===== src/rtl/half_adder_pkg.sv =====
// Shared types and constants for the half_adder slice: per-lane result type
// and the width/limit of the optional statistics counters.
package half_adder_pkg;

   localparam int STAT_W = 16;
   localparam logic [STAT_W-1:0] STAT_MAX = '1;

   typedef struct packed {
      logic sum;
      logic carry;
   } ha_result_t;

   // Saturating increment used by the statistics counters
   function automatic logic [STAT_W-1:0] sat_inc(input logic [STAT_W-1:0] val);
      logic [STAT_W-1:0] nxt;
      nxt = val;
      if (val != STAT_MAX) begin
         nxt = val + 1'b1;
      end
      return nxt;
   endfunction

endpackage


===== src/rtl/ha_cell.sv =====
// Single-bit combinational half adder; replicated once per lane by half_adder.
module ha_cell
   import half_adder_pkg::*;
(
   input  logic       a,
   input  logic       b,
   output ha_result_t res
);

   assign res.sum   = a ^ b;
   assign res.carry = a & b;

endmodule


===== src/rtl/half_adder.sv =====
// Lane-parallel half adder with valid qualification and optional output register.
// Build option: define HALF_ADDER_STATS_EN to add saturating op/carry counters.
module half_adder
   import half_adder_pkg::*;
#(
   parameter int WIDTH   = 1,
   parameter int REG_OUT = 1
)(
   input  logic              clk,
   input  logic              rst,
   input  logic              in_valid,
   input  logic [WIDTH-1:0]  A,
   input  logic [WIDTH-1:0]  B,
   output logic [WIDTH-1:0]  sum,
   output logic [WIDTH-1:0]  carry,
   output logic              out_valid
`ifdef HALF_ADDER_STATS_EN
   ,
   output logic [STAT_W-1:0] op_count,
   output logic [STAT_W-1:0] carry_count
`endif
);

   ha_result_t        lane_res [WIDTH];
   logic [WIDTH-1:0]  sum_c;
   logic [WIDTH-1:0]  carry_c;

   for (genvar i = 0; i < WIDTH; i++) begin : g_lane
      ha_cell u_cell (
         .a   (A[i]),
         .b   (B[i]),
         .res (lane_res[i])
      );
      assign sum_c[i]   = lane_res[i].sum;
      assign carry_c[i] = lane_res[i].carry;
   end

   if (REG_OUT != 0) begin : g_reg
      logic [WIDTH-1:0] sum_q;
      logic [WIDTH-1:0] carry_q;
      logic             valid_q;

      // Results only load on accept so idle inputs cannot disturb held outputs
      always_ff @(posedge clk or posedge rst) begin
         if (rst) begin
            sum_q   <= '0;
            carry_q <= '0;
            valid_q <= 1'b0;
         end else begin
            valid_q <= in_valid;
            if (in_valid) begin
               sum_q   <= sum_c;
               carry_q <= carry_c;
            end
         end
      end

      assign sum       = sum_q;
      assign carry     = carry_q;
      assign out_valid = valid_q;
   end else begin : g_bypass
      assign sum       = sum_c;
      assign carry     = carry_c;
      assign out_valid = in_valid;
   end

`ifdef HALF_ADDER_STATS_EN
   logic [STAT_W-1:0] op_cnt_q;
   logic [STAT_W-1:0] carry_cnt_q;

   // Counted at the accepting edge from the combinational result, so REG_OUT has no effect
   always_ff @(posedge clk or posedge rst) begin
      if (rst) begin
         op_cnt_q    <= '0;
         carry_cnt_q <= '0;
      end else if (in_valid) begin
         op_cnt_q <= sat_inc(op_cnt_q);
         if (|carry_c) begin
            carry_cnt_q <= sat_inc(carry_cnt_q);
         end
      end
   end

   assign op_count    = op_cnt_q;
   assign carry_count = carry_cnt_q;
`endif

endmodule


===== config.mk =====
export PLATFORM = asap7
export DESIGN_NAME = half_adder
export DESIGN_NICKNAME = d
export VERILOG_FILES = /design/src/rtl/half_adder_pkg.sv /design/src/rtl/ha_cell.sv /design/src/rtl/half_adder.sv
export SDC_FILE = /design/constraint.sdc
export NUM_CORES = 1
export LEC_CHECK = 0
export BUFFER_PORTS_ARGS = -buffer_cell BUFx2_ASAP7_75t_R
export CAP_MARGIN = 10
export CORE_AREA = 2.5 2.5 6.6 6.8
export CORNER = BC
export CTS_CLUSTER_DIAMETER = 30
export CTS_CLUSTER_SIZE = 24
export DETAILED_ROUTE_END_ITERATION = 7
export DIE_AREA = 0 0 9.1 9.3
export GPL_ROUTABILITY_DRIVEN = 0
export SLEW_MARGIN = 10
export SYNTH_ARGS = -nofsm -noshare
export SYNTH_HDL_FRONTEND = slang
export SYNTH_SLANG_ARGS = --single-unit

===== constraint.sdc =====
# times in ps, capacitances in fF
create_clock -name clk -period 80 [get_ports clk]
set_input_delay 8 -clock clk [delete_from_list [all_inputs] [get_ports clk]]
set_output_delay 8 -clock clk [all_outputs]
set_load 10 [all_outputs]

After elaboration in Yosys (flattened, before gate mapping)
Cells that the tools add are included.

storage, ports and cells
  word-level logic and storage cells = 5
  register bits after elaboration = 3
  input port bits = 5

cells by class
  bitwise logic cells = 2

operators with widths
  operator     count
  $and 1x1->1  1
  $xor 1x1->1  1

Depth between registers and ports, before layout
Gate-level depths: netlist (run 1).

  depth in word-level cells = 1
  gate-level depth with buffers = 3

Modules after synthesis
Synthesis (run 1) repeated with hierarchy kept, for this count alone.

unflattened totals
  cells, all modules = 16
  area, all modules = 2.114 sq um

by module, submodules not included
  module      cells each  times used  area an instance (sq um)  sequential area each (sq um)
  half_adder  14          1           1.852                     1.137
  ha_cell     2           1           0.262                     0.000

Worst setup path after synthesis (run 1)
OpenSTA, ideal clock, no wires.

  path kind = flip-flop to flip-flop
  from = reg, netlist name sum
  to = reg g_reg.sum_q, in the netlist sum
  slack = -28.6 ps
  stages on the path, launching flop included = 3
  setup time = 14.8 ps
  buffers on the path = 0
  arrival = 93.8 ps
  clock period less this slack = 108.6 ps
  path through = DFFASRHQNx1 > INVx1 > OA21x2

RTL lines
  element                 line              source
  end signal: assignment  half_adder.sv:52  sum_q <= sum_c;
  end: declaration        half_adder.sv:39  logic [WIDTH-1:0] sum_q;

Worst setup path after layout (run 1)
  from = reg g_reg.sum_q, in the netlist sum
  to = out sum

RTL lines
  element           line              source
  end: declaration  half_adder.sv:14  output logic [WIDTH-1:0] sum,

No word-level cell between the ends.

==> results.txt, run 1 <==
* Outcome: complete, but fails checks
- Violated checks: negative setup slack
- Classification of the worst-slack hold path: input port to asynchronous set/reset pin
- Along the worst path, the maximum fanout reaches 2.
* Top library cells by usage in the layout, fill and taps aside: BUFx2_ASAP7_75t_R, INVx1_ASAP7_75t_R, DFFASRHQNx1_ASAP7_75t_R, TIEHIx1_ASAP7_75t_R, BUFx6f_ASAP7_75t_R
- Element type at the critical path end: output port
* # port buffers: 7
* Slew Limit Headroom: 92.9%
- Pwr dens: 47300 nW/um2
- Together, buffers and inverters on the worst path number 2.
* Number of nets in the layout: 39
* Data required time at the worst endpoint: slightly above 70 ps
- Top-Level Pins: 8
* Die height: 9.30 um
* Share of post-route cells with drive strength above 1: 60.6%
- On the final layout, the worst clock skew is 0 ps.
- In this run the core area contains 15 standard-cell rows.
- Final total negative setup slack: -84.5 ps
- In this run the static leakage power is 2.00 nW.
* PnR worst setup slack: -22.7 ps
- Dividing the detail-routed wire length by the instance count gives 0.762 um.
- In this run the most used layer during global routing was M4.
- Timing-limited maximum frequency: 9.74 GHz
* Total detailed-routing wirelength: 48 um
- Global routing finished with a remaining overflow of 0.
* Number of remaining DRC errors: 0
- STA classifies the critical path startpoint as a register.
- In this run the mean area of a mapped cell was 0.139 um2.
* Filler Cells Inserted: 87
- For this run, the number of Yosys warnings is 1.
* Via count of the first global-routing pass: 196
- Clock-pin slew was measured on the worst setup and hold paths at roughly 6.9 ps.
- In the routed layout, each cell is associated on average with a via count of about 2.7.
- Global routing consumed, on the M4 layer, under 10% of the routing resources.
* GRT M3 Usage: 1.14%
- After the first detailed-routing iteration, the DRC count stood at 0.
- At the end of the flow the core is filled with cells to about 27%.
- Die W: 9.10 um
- First-pass GRT wire length: 80 um
- Die area: 84.6 um2
- After layout, the worst path uses 128% of the clock period.
- Clock Path Buffers: 2
- Final design instance area without fill: 4.45 um2
- Post-layout minimum cycle time: 103 ps
- Maximum number of pins on one net before global-route repair: 6
* Type of the worst setup path: register to output port
- Cells after Synth: 14
- Final number of hold-violating endpoints: 0
* Clock H-tree levels: 1
- Across every metal layer, demand over resource in global routing totals 0.890%.
* Synthesis-to-finish area growth: 129%
- Worst path top cell family by delay: flip-flops
- Core footprint: roughly 16 um2
* Max capacitance violation total: 0
- Summing every instance area after synthesis gives a little under 2 um2.
* Antenna Diode Count: 0
* Critical-path cell list: INVx3, BUFx6f
* Clock Root Buffer: BUFx2_ASAP7_75t_R
* Delay of the slowest cell on the worst path: 44 ps
* Synthesis-stage register bit count: 3
- Setup violations remaining at the end of the flow were counted as 5.
- At the worst endpoint, the arrival time is roughly 95 ps.
- Setup repair after global routing could not meet its margin everywhere.
- The synthesized netlist contains 8 unique library cells.
- At the placement stage, the worst setup path has a slack of -5.13 ps.
- Effective utilization at floorplan: around an eighth
- The share of the Yosys chip area taken by registers is between 50 and 60%.
- Detailed Routing Iterations Pass 1: 1
- The number of max-slew violations in the final report came to 0.
- Most common library cell in the layout ignoring fill and taps: BUFx2_ASAP7_75t_R
- Antenna viol nets, final: 0
- CTS tree: built
- Worst Max-Slew Pin Slew: 22.8 ps
- Counting the buffers created by CTS gives 3.
- Summed over all nets, the half-perimeter wirelength after detailed placement is between 40 and 50 um.
- DR vias: approximately 170
- The placed instances occupy a cell area of 3.47 um2.
- Counting every sink on the clock net gives 3.
- In the global route stage, M2 resource usage came out at ~1.4%.
- The largest individual stage delay along the critical path comes from the cell DFFASRHQNx1_ASAP7_75t_R.
- Maximum vdd drop: 7270 uV
- At the later pin of the worst-skew pair, clock insertion delay measures ~25 ps.
## layer usage
metal / share of wire, % / wire [um] / up-vias
M2: 33 / 16 / 79
M3: 31 / 15 / 14
M1: - / - / 72
M6: 0 / 0 / 0
M4: 31 / 15 / 3
M5: 2.1 / 1 / 0
M7: 0 / 0 / -
## kinds of logic after synthesis
| logic type | synth area share (%) |
|---|---|
| buffers and inverters | 11.3 |
| AO/OA/AOI/OAI | 9.77 |
| flip-flops | 58.6 |
| AND/OR/NAND/NOR | 9.02 |
| other | 2.26 |
| XOR/XNOR | 9.02 |
## path summary, 6_finish.rpt
kind,slack [ps],start,endpoint,cells after the start
max in group asynchronous,62,rst,carry,4
hold / removal,8,rst,sum,4
setup reg to reg,-12,sum,sum,3
hold reg to reg,62,carry,carry,3
setup / recovery,-23,sum,sum,2
min in group clk,9,A,carry,3
## timing repair
action                                 CTS  global route
setup endpoints to repair                3             5
endpoints found under the hold margin    4             0
hold buffers                             4             0
resized for setup                        9             0
gates cloned                             0             0
setup buffers                            2             0
## metrics by stage
| step | std cells | hold slack [ps] | total power, mW |
|---|---|---|---|
| floorplan | 16 | -1.97 | 0.0858 |
| global placement | 53 | 13.5 | 0.0996 |
| detailed placement | 53 | 13.8 | 0.0999 |
| CTS | 63 | 7.58 | 0.212 |
| global route | 63 | 8.80 | 0.217 |
| finish | 63 | 7.98 | 0.210 |
## flip-flops by register name, summed over array words and instances (netlist names)
signal,cells
out_valid,1
sum,1
carry,1
## power breakdown
group | internal, mW | total, mW | leakage [nW] | switching (mW)
Combinational | 0.0303 | 0.0633 | 1.48 | 0.0330
Sequential | 0.0503 | 0.0535 | 0.350 | 0.00317
Clock | 0.0651 | 0.0935 | 0.174 | 0.0283
Total | 0.146 | 0.210 | 2.00 | 0.0645
## tightest hold or removal path, cell delays in order
cell,delay (ps)
BUFx2_ASAP7_75t_R,11
BUFx2_ASAP7_75t_R,12
BUFx2_ASAP7_75t_R,12
INVx1_ASAP7_75t_R,9
## cell type report
cell class,count,area (um2),share of cell area (%)
tie,3,0.131,2.95
inverter,5,0.277,6.23
clock buffer,4,0.292,6.56
multi-input combinational,5,0.539,12.1
tap,30,0.875,19.7
sequential,3,1.14,25.6
timing repair buffer,13,1.20,26.9
## synth_stat cells, drive strengths merged
| library cell | count | area (um2) |
|---|---|---|
| INV | 5 | 0.219 |
| DFFASRHQN | 3 | 1.14 |
| AND3 | 1 | 0.0875 |
| AO21 | 1 | 0.0875 |
| NAND2 | 1 | 0.0875 |
| OA21 | 1 | 0.102 |
| TIEHI | 1 | 0.0437 |
| XNOR2 | 1 | 0.175 |
No activity file was read; power rests on OpenSTA's default activity.
==> run 2, diff against run 1 <==
==> constraint.sdc (replaced) <==
# times in ps, capacitances in fF
create_clock -name clk -period 80 [get_ports clk]
set_input_delay 8 -clock clk [delete_from_list [all_inputs] [get_ports clk]]
set_output_delay 8 -clock clk [all_outputs]
set_load 1 [all_outputs]
==> run 2 against run 1 <==
Effect of this change:
- the flow still finishes with violations (negative setup slack)
- first-iteration DRC count increased by 1
- clock skew unchanged
- worst hold slack worse by 0.32 ps
- register-to-register slack better by 5 ps
- routed wire length is 2.1% lower
- core utilization fell by 1.4 points
- cell count unchanged
- sequential power fell by 4%
- via count fell by 1.2%
- critical endpoint is now carry
- highest routed layer unchanged
==> results.txt, run 2 (synthesized netlist as in run 1, its figures left out) <==
- The cell at the root of the clock tree was BUFx2_ASAP7_75t_R (unchanged).
- The aggregate routed wire length came to 47 um (was 48 um).
* Critical register-to-register path endpoint: sum (unchanged)
* Arrival time at the worst endpoint: 86 ps (was 95 ps)
- The number of max-slew violations in the final report is 0 (unchanged).
- R2R Path Start: sum (unchanged)
- Outcome: complete, but fails checks (unchanged)
* Grt ovf: 0 (unchanged)
- Reg-to-reg setup timing slack: -7 ps (was -12 ps)
- Clock insertion delay at the later pin of the skew report: 25 ps (about the same)
- The most common cell after layout, fill and taps aside was BUFx2_ASAP7_75t_R (unchanged).
- The detailed placer's ending HPWL came to 41.8 um (was 42.4 um).
- The row count was 15 (unchanged).
* Synthesis-to-finish area growth: 117% (was 129%)
- Number of DRC violations after detailed-routing iteration 0: 1 (was 0)
- The area of the core is 16.4 um2 (unchanged).
- Top-Level Pins: 8 (unchanged)
- Avg WL per Cell: 0.746 um (was 0.762 um)
- Post-layout instance count excluding filler cells: 63 (unchanged)
- The number of global-route vias before repair is 196 (unchanged).
- Post-placement worst setup slack: 3.96 ps (was -5.13 ps)
- The cell count after placement is 53 (unchanged).
* DR vias: 166 (was 168)
- The ratio of cells with drive above 1 in the final layout is 54.5% (was 60.6%).
* Number of vias per cell: 2.63 (was 2.67)
* Global Route Usage Sum: 0.907% (was 0.890%)
- Number of buffers added by the clock tree synthesis step: 3 (unchanged)
- Detailed Routing Iterations Pass 1: 2 (was 1)
- Final number of hold-violating endpoints: 0 (unchanged)
- Clock H-tree levels: 1 (unchanged)
* CTS tree: built (unchanged)
- The worst-case setup margin in the final layout came to -13.7 ps (was -22.7 ps).
- Die height: 9.30 um (unchanged)
* Clock Path Buffers: 2 (unchanged)
* Final Power: 185 uW (was 210 uW)
* Largest fanout of any net on the critical path: 2 (unchanged)
- The final setup violation count is 5 (unchanged).
* Maximum number of pins on one net before global-route repair: 6 (unchanged)
- Antenna Diode Count: 0 (unchanged)
- Pwr dens: 43900 nW/um2 (was 47300 nW/um2)
* # port buffers: 7 (unchanged)
* Antenna viol nets, final: 0 (unchanged)
* Worst Max-Slew Pin Slew: 18.4 ps (was 22.8 ps)
- Data required time at the worst endpoint: 72 ps (about the same)
- The share of the clock period used by the worst path was 117% (was 128%).
* Top library cells by usage in the layout, fill and taps aside: BUFx2_ASAP7_75t_R, INVx1_ASAP7_75t_R, BUFx3_ASAP7_75t_R (was BUFx2_ASAP7_75t_R, INVx1_ASAP7_75t_R, DFFASRHQNx1_ASAP7_75t_R, TIEHIx1_ASAP7_75t_R, BUFx6f_ASAP7_75t_R)
- The x dimension of the die is 9.10 um (unchanged).
- Leakage power summed over all cells: 1.72 nW (was 2.00 nW)
* Timing-limited maximum frequency: 10.7 GHz (was 9.74 GHz)
* Critical path startpoint category: register (unchanged)
- Post-layout minimum cycle time: 93.7 ps (was 103 ps)
* Max capacitance violation total: 0 (unchanged)
- The clock transition at the register clock pins on the worst setup and hold paths after CTS is 7 ps (about the same).
* Slew Limit Headroom: 94.2% (was 92.9%)
* Violated checks: negative setup slack (unchanged)
- The total die area was 84.6 um2 (unchanged).
- The final net count came to 39 (unchanged).
- The maximum VDD drop is 6710 uV (was 7270 uV).
- First-pass GRT wire length: 83 um (was 80 um)
* Share of the core filled with cells: 25.7% (was 27.1%)
* Number of remaining DRC errors: 0 (unchanged)
- Type of the worst setup path: register to output port (unchanged)
* Depth of the worst register-to-register path: 3 (unchanged)
- The final setup skew came to 0 ps (unchanged).
- The worst hold path class was input port to asynchronous set/reset pin (unchanged).
* Count of clock tree sinks: 3 (unchanged)
- The effective utilization at floorplan came to 11.8% (unchanged).
- The critical path launch point is carry (was sum).
- RSZ-0062 raised after global routing: yes (unchanged)
* Element type at the critical path end: output port (unchanged)
## run 2: cell types whose count changed in the layout (fill, tap and decap cells not counted)
cell | previous run | this run
BUFx3_ASAP7_75t_R | 2 | 5
BUFx6f_ASAP7_75t_R | 3 | 0
INVx1_ASAP7_75t_R | 3 | 5
INVx3_ASAP7_75t_R | 2 | 0
## run 2: timing repair
item                                    CTS  global route
setup buffers                             2             0
resized for setup                         3             0
endpoints found under the setup margin    3             5
pin swaps                                 1             0
hold endpoints to repair                  4             0
hold buffers                              4             0
## run 2: worst max-delay path by stage
stage,end,slack [ps],cells after the start
global placement,sum,4,2
CTS,carry,-15,2
detailed placement,sum,4,4
global route,carry,-17,2
finish,carry,-14,2
floorplan,sum,4,2
## run 2: metrics by stage
step	hold slack, ps	TNS, ps	cell area [um2]
after floorplan	-1.97	0	2.03
after global routing	8.24	-64.0	4.21
after CTS	7.61	-53.3	4.21
after global placement	13.7	0	3.41
final	7.66	-50.5	4.21
after detailed placement	13.7	0	3.41
## run 2: area by class of cell
class                      count  area (um2)
inverter                       5       0.219
sequential                     3        1.14
multi-input combinational      5       0.539
timing repair buffer          13        1.02
tap                           30       0.875
fill                          88        12.2
tie                            3       0.131
clock buffer                   4       0.292
## run 2: worst max-delay path: stages, from the launching register on
cell                     delay [ps]
DFFASRHQNx1_ASAP7_75t_R          37
INVx1_ASAP7_75t_R                10
BUFx3_ASAP7_75t_R                14
## run 2: report_power, final
part           switching, mW  total, mW  internal, mW
clock network         0.0287     0.0938        0.0651
registers            0.00129     0.0516        0.0503
logic                 0.0155     0.0395        0.0240
## run 2: routing by layer
layer	track usage, %	up-vias	wire (um)
M1	-	71	-
M2	1.40	79	15
M3	1.11	13	14
M4	1.79	3	16
M5	0.430	0	1
M6	0	0	0
M7	0	-	0
==> run 3, diff against run 2 <==
- SYNTH_HIERARCHICAL: default -> 1
- SYNTH_MINIMUM_KEEP_SIZE: default -> 0
- clock period: 80 -> 111 ps (I/O delays scaled with it)
==> run 3 against run 2 <==
Effect of this change:
- global-route usage about the same
- largest cell class unchanged
- critical path type unchanged
- cell area decreased by 2.8%
- register-to-register slack improved by 41 ps
- clock power is 27% lower
- synthesized cell count is 14% higher
- combinational power decreased by 37%
- die area unchanged
- the flow now finishes without violations
==> results.txt, run 3 <==
- Outcome: completed (was complete, but fails checks)
* Clock Root Buffer: BUFx2_ASAP7_75t_R (unchanged)
- The total I/O pin count was 8 (unchanged).
* Global Route Usage Sum: 0.865% (was 0.907%)
- Cell type of the slowest stage on the worst timing path: DFFASRHQNx1_ASAP7_75t_R (unchanged)
- Post-CTS Repair Setup Buffers: 0 (was 2)
- Static timing analysis puts the maximum clock frequency at 10.1 GHz.
* Share of the core filled with cells: 25.0% (was 25.7%)
* Number of vias per cell: 2.58 (was 2.63)
- The global-route wire length before repair came to 78 um (was 83 um).
* Die area: 84.6 um2 (unchanged)
- The average wire length per cell after detail routing came to 0.758 um (was 0.746 um).
- The maximum clock path buffer count was 2 (unchanged).
* Half-perimeter wire length of the detailed placement result: 42.5 um (was 41.8 um)
- The post-synthesis adder-cell area fraction was 0% (unchanged).
- Total detailed-routing wirelength: 47 um (unchanged)
- The remaining routing DRC violations was 0 (unchanged).
- The synthesized instance count was 16 (was 14).
* Via count of the first global-routing pass: 176 (was 196)
- The number of non-filler instances in the completed layout was 62 (was 63).
- The clock network latency to the later pin of the worst-skew pair came to 25 ps (about the same).
- Wire length on M2: 20 um (was 15 um)
* Count of clock tree sinks: 3 (unchanged)
- The pin count of the biggest net entering global routing was 6 (unchanged).
* Arrival time at the worst endpoint: 88 ps (was 86 ps)
- Dominant combinational cell family by area after synthesis: buffers and inverters (unchanged)
* Hold Worst Slack: 2.03 ps (was 7.66 ps)
- Yosys top cell by area: DFFASRHQNx1_ASAP7_75t_R (unchanged)
* Number of nets in the layout: 38 (was 39)
* Share of async-settable or async-resettable flops after synthesis: 100% (unchanged)
- Pwr dens: 32400 nW/um2 (was 43900 nW/um2)
- The total grt overflow is 0 (unchanged).
- Xor/xnor share of the synthesized area: 8.28% (was 9.02%)
- Clock H-tree levels: 1 (unchanged)
- The first-iteration detailed-routing DRC count was 1 (unchanged).
- The synthesized flop and latch total is 3 (unchanged).
* WL M4: 12 um (was 16 um)
- DR vias: 160 (was 166)
- The effective utilization at floorplan was 12.9% (was 11.8%).
* Max capacitance violation total: 0 (unchanged)
* Total instance count after detailed placement: 55 (was 53)
- The number of max-slew violations in the final report is 0 (unchanged).
* Most common library cell in the layout ignoring fill and taps: BUFx2_ASAP7_75t_R (unchanged)
* Depth of the worst register-to-register path: 2 (was 3)
- Top library cells by usage in the layout, fill and taps aside: BUFx2_ASAP7_75t_R, INVx1_ASAP7_75t_R, DFFASRHQNx1_ASAP7_75t_R, TIEHIx1_ASAP7_75t_R (was BUFx2_ASAP7_75t_R, INVx1_ASAP7_75t_R, BUFx3_ASAP7_75t_R)
* Element type at the critical path end: output port (unchanged)
- The number of port buffers came to 7 (unchanged).
* Worst Max-Slew Pin Slew: 18.4 ps (about the same)
- The number of buffers created by CTS came to 3 (unchanged).
- Data required time at the worst endpoint: 100 ps (was 72 ps)
- The mean post-synth cell area came to 0.132 um2 (was 0.139 um2).
- Final setup skew: 0 ps (unchanged)
- RSZ-0062 raised after global routing: no (was yes).
* Final total negative setup slack: 0 ps (was -50.5 ps)
- After layout, the minimum clock period comes to 99.0 ps.
- Type of the worst setup path: register to output port (unchanged)
- The unique cell type count in the Yosys netlist came to 8 (unchanged).
- Antenna viol nets, final: 0 (unchanged)
- The sequential element share of the synthesized area came to 53.8% (was 58.6%).
- The area of the core came to 16.4 um2 (unchanged).
* Post-synth design cell area: 2.11 um2 (was 1.94 um2)
- Worst path top cell family by delay: flip-flops (unchanged)
- Share of synthesized cell area in and, or, nand and nor gates: 12.4% (was 9.02%)
- The worst-case setup margin in the final layout was 12.0 ps (was -13.7 ps).
- The logic depth of the worst setup path including buffers is 2 (unchanged).
* Critical path startpoint category: register (unchanged)
- Most used standard cells in the synthesized netlist: INVx1_ASAP7_75t_R, DFFASRHQNx1_ASAP7_75t_R, INVx2_ASAP7_75t_R, NAND2x1_ASAP7_75t_R, OA21x2_ASAP7_75t_R (was INVx1_ASAP7_75t_R, DFFASRHQNx1_ASAP7_75t_R).
* Ys Warns: 33 (was 1)
* Amount of wire on M3 after detailed routing: 14 um (unchanged)
* Fraction of the mapped netlist area in compound gates: 9.66% (was 9.77%)
- Dominant cells by area after synthesis: DFFASRHQNx1_ASAP7_75t_R, OA21x2_ASAP7_75t_R, INVx1_ASAP7_75t_R (was DFFASRHQNx1_ASAP7_75t_R, INVx1_ASAP7_75t_R, XNOR2x1_ASAP7_75t_R)
* CTS tree: built (unchanged)
- The x dimension of the die was 9.10 um (unchanged).
- Critical-path cell list: INVx2, BUFx2 (was INVx1, BUFx3).
- The top fanout value on the critical path came to 2 (unchanged).
- Leakage power summed over all cells: 1.64 nW (was 1.72 nW)
* Most frequently used flop master after synthesis: DFFASRHQNx1_ASAP7_75t_R (unchanged)
- Final number of hold-violating endpoints: 0 (unchanged)
- Final-report setup violation count: 0 (was 5)
- The normalized max-slew margin came to 94.3% (was 94.2%).
* Instance count along the most critical hold path: 2
- The total iterations of the first detailed-routing run is 4 (was 2).
- The proportion of netlist area held by the largest area contributor came to 53.8% (was 58.6%).
- Number of placement rows: 15 (unchanged)
* Maximum vdd drop: 4540 uV (was 6710 uV)
- The delay of the slowest cell on the worst path is 40 ps (was 37 ps).
- The worst hold path class was input port to register (was input port to asynchronous set/reset pin).
- The minimum setup slack after placement is 26.9 ps (was 3.96 ps).
- Synthesis-to-finish area growth: 93.8% (was 117%)
- The buffers plus inverters on the worst setup path is 2 (unchanged).
- Share of post-route cells with drive strength above 1: 59.4% (was 54.5%)
* Die height: 9.30 um (unchanged)
- The most used standard cell by instance count after synthesis is INVx1_ASAP7_75t_R (unchanged).
- Final clock period utilization by the worst path: 89.2%
- The clock transition at the register clock pins on the worst setup and hold paths after CTS came to 7 ps (about the same).
* Antenna Diode Count: 0 (unchanged)
==> run 3: changes by cell type after synthesis, sizes merged <==
cell / before / now
XNOR2: 1 / 0
XOR2: 0 / 1
OA21: 1 / 2
NAND2: 1 / 2
AND2: 0 / 1
AO21: 1 / 0
INV: 5 / 6
AND3: 1 / 0
==> run 3: worst paths after layout <==
| path | startpoint | to | slack (ps) |
|---|---|---|---|
| setup / recovery | carry | carry | 12 |
| hold / removal | in_valid | out_valid | 2 |
| setup reg to reg | sum | sum | 34 |
| hold reg to reg | carry | carry | 49 |
| max in group asynchronous | rst | out_valid | 90 |
| min in group asynchronous | rst | sum | 10 |
==> run 3: what timing repair did <==
action                    in CTS  in global routing
hold endpoints to repair       4                  0
resized for setup              0                  0
hold buffers                   3                  0
==> run 3: routing by layer <==
metal	up-vias	track usage, %
M1	69	-
M3	14	1.07
M2	76	1.40
M4	1	1.59
M6	0	0
M7	-	0
M5	0	0.430
==> run 3: final cells by class <==
class	instances	area (um2)
inverter	6	0.292
timing repair buffer	10	0.729
fill	85	12.3
sequential	3	1.14
clock buffer	4	0.292
tap	30	0.875
tie	3	0.131
multi-input combinational	6	0.642
==> run 3: cells by family (layout without fill, tap and decap cells) <==
kind of cell / after synthesis / after routing
xor+xnor: 1 / 1
other cells: 1 / 3
buf+inv: 6 / 20
flops: 3 / 3
compound gates: 2 / 2
simple gates: 3 / 3
==> run 3: report_power, final <==
part | switching [mW] | total (mW) | internal [mW]
combinational | 0.0111 | 0.0250 | 0.0139
clock | 0.0212 | 0.0681 | 0.0469
sequential | 0.00171 | 0.0395 | 0.0378
total | 0.0340 | 0.133 | 0.0986
==> run 3: metrics by stage <==
step	power, mW	instance area, um2
floorplan	0.0530	2.20
global placement	0.0631	3.59
detailed placement	0.0633	3.59
CTS	0.134	4.10
global route	0.137	4.10
finish	0.133	4.10
